File: src/rtl/pipeline_stage_register.sv
// -----------------------------------------------------------------------------
// pipeline_stage_register
//
// Generic inter-stage pipeline register with a valid/ready handshake on both
// sides. A head register drives the outputs. A skid register absorbs the one
// extra entry that can arrive while downstream stalls. Because of the skid,
// ready_out depends only on registered state. Every entry carries a HALT
// sideband bit. When HOLD_ON_HALT is set, the stage stops accepting input once
// a halted entry has been taken.
//
// Parameters:
//   DATA_WIDTH   payload width
//   RESET_DATA   data_out value after reset
//   FLUSH_DATA   data_out value after flush
//   HOLD_ON_HALT 1: block input after a halted entry is accepted
//
// Ports:
//   clk        clock, all state updates on the rising edge
//   reset      synchronous active-low reset
//   flush      synchronous flush, discards every held entry
//   valid_in   upstream entry valid
//   ready_out  stage can accept an entry this cycle (registered-only path)
//   data_in    upstream payload
//   halt_in    HALT flag accompanying data_in
//   valid_out  head entry valid
//   ready_in   downstream accepts the head this cycle
//   data_out   head payload
//   halt_out   HALT flag of the head entry
//   occupancy  number of held entries (0..2)
//   halted     a halted entry was accepted since the last reset or flush
// -----------------------------------------------------------------------------
module pipeline_stage_register #(
    parameter int                    DATA_WIDTH   = 64,
    parameter logic [DATA_WIDTH-1:0] RESET_DATA   = {32'hBFC00000, 32'h0},
    parameter logic [DATA_WIDTH-1:0] FLUSH_DATA   = '0,
    parameter bit                    HOLD_ON_HALT = 1'b1
) (
    input  logic                  clk,
    input  logic                  reset,
    input  logic                  flush,
    input  logic                  valid_in,
    output logic                  ready_out,
    input  logic [DATA_WIDTH-1:0] data_in,
    input  logic                  halt_in,
    output logic                  valid_out,
    input  logic                  ready_in,
    output logic [DATA_WIDTH-1:0] data_out,
    output logic                  halt_out,
    output logic [1:0]            occupancy,
    output logic                  halted
);

    logic                  head_valid;
    logic [DATA_WIDTH-1:0] head_data;
    logic                  head_halt;
    logic                  skid_valid;
    logic [DATA_WIDTH-1:0] skid_data;
    logic                  skid_halt;
    logic                  halted_q;

    logic accept;
    logic deliver;

    // NOTE: continuous assigns cannot infer latches. Every combinational term
    // below is fully defined, so no always_comb default is needed.
    // ready_out comes only from registers. A free skid slot guarantees that
    // any accepted entry has somewhere to go.
    assign ready_out = !skid_valid && !(HOLD_ON_HALT && halted_q);
    assign accept    = valid_in && ready_out;
    assign deliver   = head_valid && ready_in;

    assign valid_out = head_valid;
    assign data_out  = head_data;
    assign halt_out  = head_halt;
    assign halted    = halted_q;
    assign occupancy = {1'b0, head_valid} + {1'b0, skid_valid};

    // NOTE: all state here uses non-blocking assignments. Every register then
    // samples the pre-edge values, which keeps the head/skid shuffle
    // order-independent.
    always_ff @(posedge clk) begin
        if (!reset) begin
            head_valid <= 1'b0;
            head_data  <= RESET_DATA;
            head_halt  <= 1'b0;
            skid_valid <= 1'b0;
            skid_data  <= '0;
            skid_halt  <= 1'b0;
            halted_q   <= 1'b0;
        end else if (flush) begin
            // Input offered in a flush cycle is dropped on purpose.
            head_valid <= 1'b0;
            head_data  <= FLUSH_DATA;
            head_halt  <= 1'b0;
            skid_valid <= 1'b0;
            halted_q   <= 1'b0;
        end else begin
            if (accept && halt_in) begin
                halted_q <= 1'b1;
            end

            if (!head_valid) begin
                // An empty head implies an empty skid, so input goes straight in.
                if (accept) begin
                    head_valid <= 1'b1;
                    head_data  <= data_in;
                    head_halt  <= halt_in;
                end
            end else if (skid_valid) begin
                // Full stage: ready_out is low, so the only event is a drain.
                if (deliver) begin
                    head_data  <= skid_data;
                    head_halt  <= skid_halt;
                    skid_valid <= 1'b0;
                end
            end else if (deliver) begin
                if (accept) begin
                    head_data <= data_in;
                    head_halt <= halt_in;
                end else begin
                    // The head empties but keeps its last payload visible.
                    head_valid <= 1'b0;
                end
            end else if (accept) begin
                // Downstream is stalled, so the younger entry parks in the skid.
                skid_valid <= 1'b1;
                skid_data  <= data_in;
                skid_halt  <= halt_in;
            end
        end
    end

endmodule

File: config.mk
export PLATFORM = ihp-sg13g2
export DESIGN_NAME = pipeline_stage_register
export DESIGN_NICKNAME = d
export VERILOG_FILES = /design/src/rtl/pipeline_stage_register.sv
export SDC_FILE = /design/constraint.sdc
export NUM_CORES = 1
export LEC_CHECK = 0
export BUFFER_PORTS_ARGS = -buffer_cell sg13g2_buf_2
export CAP_MARGIN = 10
export CORE_MARGIN = 24
export CORE_UTILIZATION = 60
export CTS_CLUSTER_DIAMETER = 80
export DETAILED_ROUTE_END_ITERATION = 6
export PLACE_DENSITY = 0.91
export SYNTH_ARGS = -nofsm -noshare
export SYNTH_HDL_FRONTEND = slang
export SYNTH_SLANG_ARGS = --single-unit
File: constraint.sdc
create_clock -name clk -period 3.2 [get_ports clk]
set_input_delay 0 -clock clk [delete_from_list [all_inputs] [get_ports clk]]
set_output_delay 0 -clock clk [all_outputs]
set_load 0.01 [all_outputs]
==> results.yml, run 1 <==
place:
  place.gp.congestion: 0.547
  pre_cts_ws_ns: 1.53
  port_buffers: 139
  placed_cells: 917
  hpwl_um: 19500
  placed_area_mm2: 0.0144
floorplanning:
  die_y_um: 192
  die-area_mm2: 0.0368
  initial_core_util_pct: 61.9
  fp.dieW_um: 192
  io_pins: 140
  row_count: 37
  core-area_mm2: 0.0201
  nWellTaps: 0
clock_tree:
  htree_levels: 5
  max-clock-path-buffers: 3
  cts_buffers: 49
  cts_tree: "done"
  cts.sinks: 133
  root_buffer: "buf_8"
  insertion_delay_ns: 0.36
  path_clk_slew_ns: 0.03
  cts_resized: 0
cells_and_area:
  fin_area_mm2: 0.0171
  fill_cells: 622
  layoutNonFillerInstCount: 1044
  antenna_cells: 0
  final_nets: 1111
  synthToLayoutAreaGrowth_pct: 37.9
  drive_gt1_share_pct: 18.3
  utilization_pct: 85.4
grt:
  grt_pass1_wl_um: 46200
  grt_pass1_vias: 6375
  metal2_usage_pct: 30.6
  grt-ovfl-total: 0
  gr-max-usage-layer: "Metal2"
  antenna_found_initial: 0
  grtUsagemetal4_pct: 1.32
  grt_max_degree: 17
  metal3_usage_pct: 14.3
  track_usage_pct: 11.0
timing:
  max_freq_mhz: 562
  rsz0062_at_grt: "no"
  skew_ns: 0.0131
  slew_headroom_pct: 84.8
  fin_crit_sh_pct: 55.7
  slew_viol_final: 0
  fanout_violations: 1
  finalHoldViolCount: 0
  holdWs_ns: 0.290
  min_period_ns: 1.78
  setup_ws_ns: 1.42
  setup_viol: 0
  fin_tns_setup_ns: 0
  tightest_slew_ns: 0.381
power:
  leakage_nw: 352
  max-vdd-ir-drop_uv: 6480
  finalPower_mw: 4.77
  powerDensity_mw_per_mm2: 278
routing:
  wirelength_um: 30500
  dr.pass1.iters: 5
  drt_first_iter_violations: 561
  wl_per_cell_um: 29.2
  ant_nets: 0
  vias: 6309
  drc: 0
  viasPerCell: 6.04
setup_path:
  crit_type: "flop to flop"
  crit_buf_inv: 3
  cp.required_ns: 3.44
  cp_top_family: "buffers and inverters"
  crit_top_cell: "buf_1"
  path_cells: "nand2_1 -> buf_1 -> buf_1 -> buf_1 -> mux2_1 -> nor3_1 -> nor3_1"
  cp_max_fo: 8
  reg2reg_depth: 7
  reg2reg_to: "data_out[30]$_SDFFE_PP0P_"
  cp_slowest_stage_delay_ns: 0.27
  setup.worst_path.end_class: "flop"
  r2r_slack_ns: 1.42
  r2r_start: "skid_valid$_SDFFE_PP0P_"
  cp.arrival_ns: 2.02
  cp_slowest_cell: "buf_1"
  start_kind: "flop"
worst_hold_path:
  hold_path_end: "skid_data[3]$_SDFFE_PN0P_"
  min_delay_path_depth: 4
  min-delay-start: "data_in[3]"
  hold_path_class: "input pin to flop"
synthesis:
  ys_seq_area_share_pct: 52.4
  syn_area_per_cell_um2: 19.6
  ys_ff_latch: 133
  synth_top_area_share_pct: 52.4
  netlist_area_mm2: 0.0124
  synthTopCellsByArea: "dfrbpq_1, mux2_1, nor3_1"
  syn-instance-count: 634
  yosysTopAreaCell: "dfrbpq_1"
  yosys.cell_types.count: 26
  ys_warn_count: 1
status:
  status: "finished, violations left"
  violations: "fanout limit"
run:
  drv_cap: 0
-- metal layers --
metal	up-vias	routed length, um
Metal5	-	0
Metal4	2	2440
Metal3	306	11200
Metal2	2948	16900
Metal1	3053	-
-- worst max path at each step --
stage	start	endpoint	slack (ns)	cells after the start
5_1_grt	skid_valid$_SDFFE_PP0P_	data_out[14]$_SDFFE_PP0P_	1.31	7
3_3_place_gp	skid_valid$_SDFFE_PP0P_	data_out[34]$_SDFFE_PP0P_	1.58	7
4_1_cts	valid_out$_SDFF_PP0_	data_out[54]$_SDFFE_PN1P_	1.52	7
3_5_place_dp	skid_valid$_SDFFE_PP0P_	data_out[28]$_SDFFE_PP0P_	1.53	7
2_1_floorplan	valid_out$_SDFF_PP0_	data_out[0]$_SDFFE_PP0P_	2.16	7
6_report	skid_valid$_SDFFE_PP0P_	data_out[30]$_SDFFE_PP0P_	1.42	7
-- synth_stat cells --
master	instances
a21o_1	11
a21oi_1	68
a221oi_1	10
a22oi_1	1
and2_1	75
buf_1	39
buf_16	6
buf_2	16
buf_4	2
buf_8	3
dfrbpq_1	133
inv_1	5
mux2_1	120
nand2_1	3
nand2b_1	1
nand3_1	1
nand4_1	1
nor2_1	2
nor2_2	1
nor2b_1	2
nor3_1	110
nor3_2	1
o21ai_1	19
or2_1	2
tiehi	1
xor2_1	1
-- sequential cells by signal, summed over array words and instances, names as in the netlist --
| name | cells |
|---|---|
| data_out | 64 |
| skid_data | 64 |
| halt_out | 1 |
| halted | 1 |
| skid_halt | 1 |
| skid_valid | 1 |
| valid_out | 1 |
-- timing repair --
action | 4_1_cts | 5_1_grt
setup buffers | 0 | 0
endpoints found under the hold margin | 132 | 0
hold buffers | 73 | 0
-- tightest hold or removal path, stage by stage --
cell	delay (ns)
dlygate4sd3_1	0.36
buf_2	0.08
mux2_1	0.11
and2_1	0.07
-- area by class of cell --
class | count | area [um^2] | area share, %
multi-input cells | 429 | 5080 | 29.7
clock buffers | 49 | 1500 | 8.77
repair buffers | 290 | 3020 | 17.6
tie cells | 133 | 965 | 5.63
clock inverters | 5 | 27.2 | 0.159
inverters | 5 | 27.2 | 0.159
flip-flops and latches | 133 | 6520 | 38.0
-- placed cells by master (no fill, tap or decap), drive strengths merged, types with 2 or more instances in the layout --
cell	instances
nand2	3
inv	10
a21oi	68
o21ai	19
a21o	11
dlygate4sd3	73
nor2	3
or2	2
nor2b	2
tiehi	133
nor3	111
buf	266
mux2	120
and2	75
dfrbpq	133
a221oi	10
-- kinds of logic (layout without fill, tap and decap cells) --
group / after synthesis / in the layout / share of synthesized area, %
muxes: 120 / 120 / 17.5
xor gates and xnor gates: 1 / 1 / 0.117
AOI/OAI and AO/OA: 109 / 109 / 8.73
other: 1 / 133 / 0.0584
buffers and inverters: 71 / 349 / 6.65
and+or+nand+nor: 199 / 199 / 14.5
DFF: 133 / 133 / 52.4
-- power breakdown --
group	switching (mW)	total (mW)	internal [mW]
combinational	0.177	0.344	0.167
clock	0.618	2.10	1.48
sequential	0.0205	2.33	2.31
(Power assumes the default switching activity.)
==> inputs of run 2 (changes only) <==
--- a/config.mk
+++ b/config.mk
@@ -8,10 +8,10 @@
 export BUFFER_PORTS_ARGS = -buffer_cell sg13g2_buf_2
 export CAP_MARGIN = 10
 export CORE_MARGIN = 24
-export CORE_UTILIZATION = 60
+export CORE_UTILIZATION = 56
 export CTS_CLUSTER_DIAMETER = 80
 export DETAILED_ROUTE_END_ITERATION = 6
-export PLACE_DENSITY = 0.91
+export PLACE_DENSITY = 0.86
 export SYNTH_ARGS = -nofsm -noshare
 export SYNTH_HDL_FRONTEND = slang
 export SYNTH_SLANG_ARGS = --single-unit
==> constraint.sdc (replaced) <==
create_clock -name clk -period 1.73 [get_ports clk]
set_input_delay 0 -clock clk [delete_from_list [all_inputs] [get_ports clk]]
set_output_delay 0 -clock clk [all_outputs]
set_load 0.01 [all_outputs]
==> results.yml, run 2 (synthesis gave the netlist of run 1 again) <==
clock_tree:
  cts_setup_buffers: 0
  cts_buffers: 49
  cts_tree: "done"
  path_clk_slew_ns: 0.03
  cts.sinks: 133
  insertion_delay_ns: 0.37
  root_buffer: "buf_8"
  max-clock-path-buffers: 3
  htree_levels: 5
floorplanning:
  row_count: 38
  core-area_mm2: 0.0214
  io_pins: 140
  nWellTaps: 0
  die_y_um: 197
  die-area_mm2: 0.0388
  initial_core_util_pct: 58.2
  fp.dieW_um: 197
power:
  finalPower_mw: 8.85
  max-vdd-ir-drop_uv: 8620
  leakage_nw: 418
  powerDensity_mw_per_mm2: 510
timing:
  slew_viol_final: 0
  slew_headroom_pct: 90.1
  fin_crit_sh_pct: 97.1
  fin_tns_setup_ns: 0
  finalHoldViolCount: 0
  setup_viol: 0
  min_period_ns: 1.68
  skew_ns: 0.00829
  tightest_slew_ns: 0.249
  fanout_violations: 1
  max_freq_mhz: 595
grt:
  track_usage_pct: 10.5
  grt_pass1_wl_um: 46100
  grt_pass1_vias: 6307
  grt_max_degree: 17
  antenna_found_initial: 0
  grt-ovfl-total: 0
setup_path:
  cp.required_ns: 1.98
  cp_slowest_cell: "dlygate4sd3_1"
  cp_slowest_stage_delay_ns: 0.36
  cp_max_fo: 8
  start_kind: "flop"
  path_cells: "nor2_2 -> nand4_1 -> buf_2 -> buf_1 -> mux2_1 -> and2_1 -> dlygate4sd3_1"
  setup.worst_path.end_class: "flop"
  crit_type: "flop to flop"
  cp.arrival_ns: 1.93
routing:
  wirelength_um: 30500
  viasPerCell: 5.78
  dr.pass1.iters: 5
  vias: 6161
  drc: 0
  wl_per_cell_um: 28.6
  drt_first_iter_violations: 472
  ant_nets: 0
place:
  place.gp.congestion: 0.552
  port_buffers: 139
  hpwl_um: 19900
cells_and_area:
  drive_gt1_share_pct: 18.7
  final_cell_mix: "buf_2, dfrbpq_1, tiehi, mux2_1, nor3_1"
  final_nets: 1133
  fill_cells: 724
  layout_commonest_cell: "buf_2"
  antenna_cells: 0
  synthToLayoutAreaGrowth_pct: 39.5
worst_hold_path:
  hold_path_class: "input pin to flop"
run:
  drv_cap: 0
status:
  violations: "fanout limit"
  status: "finished, violations left"
==> run 2: cell type report <==
type	count	area [um^2]	area share, %
clock buffer	49	1500	8.67
clock inverter	5	27.2	0.157
inverter	5	27.2	0.157
multi-input combinational	429	5080	29.3
sequential	133	6520	37.6
tie	133	965	5.56
timing repair buffer	312	3230	18.6
==> run 2: metrics by stage <==
stage                     worst slack (ns)  util (%)  hold WS (ns)  cells  area (um^2)
after global placement               0.411      68.2         0.241    936        14600
after CTS                           0.0222      81.2         0.254   1066        17300
after detailed placement             0.336      68.2         0.242    936        14600
after floorplan                      0.690         -         0.174    766        13400
final                               0.0498      81.2         0.287   1066        17400
after global routing             -0.000537      81.2         0.260   1066        17400
==> run 2: path summary, 6_finish.rpt <==
| check | startpoint | endpoint | slack, ns | cells past startpoint |
|---|---|---|---|---|
| max | skid_valid$_SDFFE_PP0P_ | skid_data[9]$_SDFFE_PN0P_ | 0.05 | 7 |
| min | data_in[18] | skid_data[18]$_SDFFE_PN0P_ | 0.29 | 4 |
| max reg2reg | skid_valid$_SDFFE_PP0P_ | skid_data[9]$_SDFFE_PN0P_ | 0.05 | 7 |
| min reg2reg | data_out[25]$_SDFFE_PP0P_ | data_out[25]$_SDFFE_PP0P_ | 0.29 | 2 |
==> run 2: what timing repair did <==
item / CTS / global route
setup endpoints to repair: 0 / 5
gates resized for setup: 0 / 2
hold buffers: 76 / 0
hold endpoints to repair: 129 / 0
==> run 2: power breakdown <==
part / total (mW) / internal (mW) / switching, mW
Clock: 3.90 / 2.74 / 1.15
Sequential: 4.31 / 4.27 / 0.0359
Combinational: 0.645 / 0.313 / 0.331
Total: 8.85 / 7.33 / 1.52
==> run 2: critical path: cells and delay by family (launching register included) <==
family | cells | cell delay (ns)
buffers and inverters | 3 | 0.73
AND/OR/NAND/NOR | 3 | 0.43
flip-flops | 1 | 0.23
multiplexers | 1 | 0.18
==> run 2: per-layer routing <==
metal | up-vias | routed length, um | track usage, % | part of all wire, %
Metal4 | 2 | 1290 | 0.443 | 4.2
Metal1 | 3092 | - | - | -
Metal3 | 213 | 11700 | 14.7 | 38
Metal2 | 2854 | 17500 | 28.4 | 57
Metal5 | - | 10 | 0 | 0.033
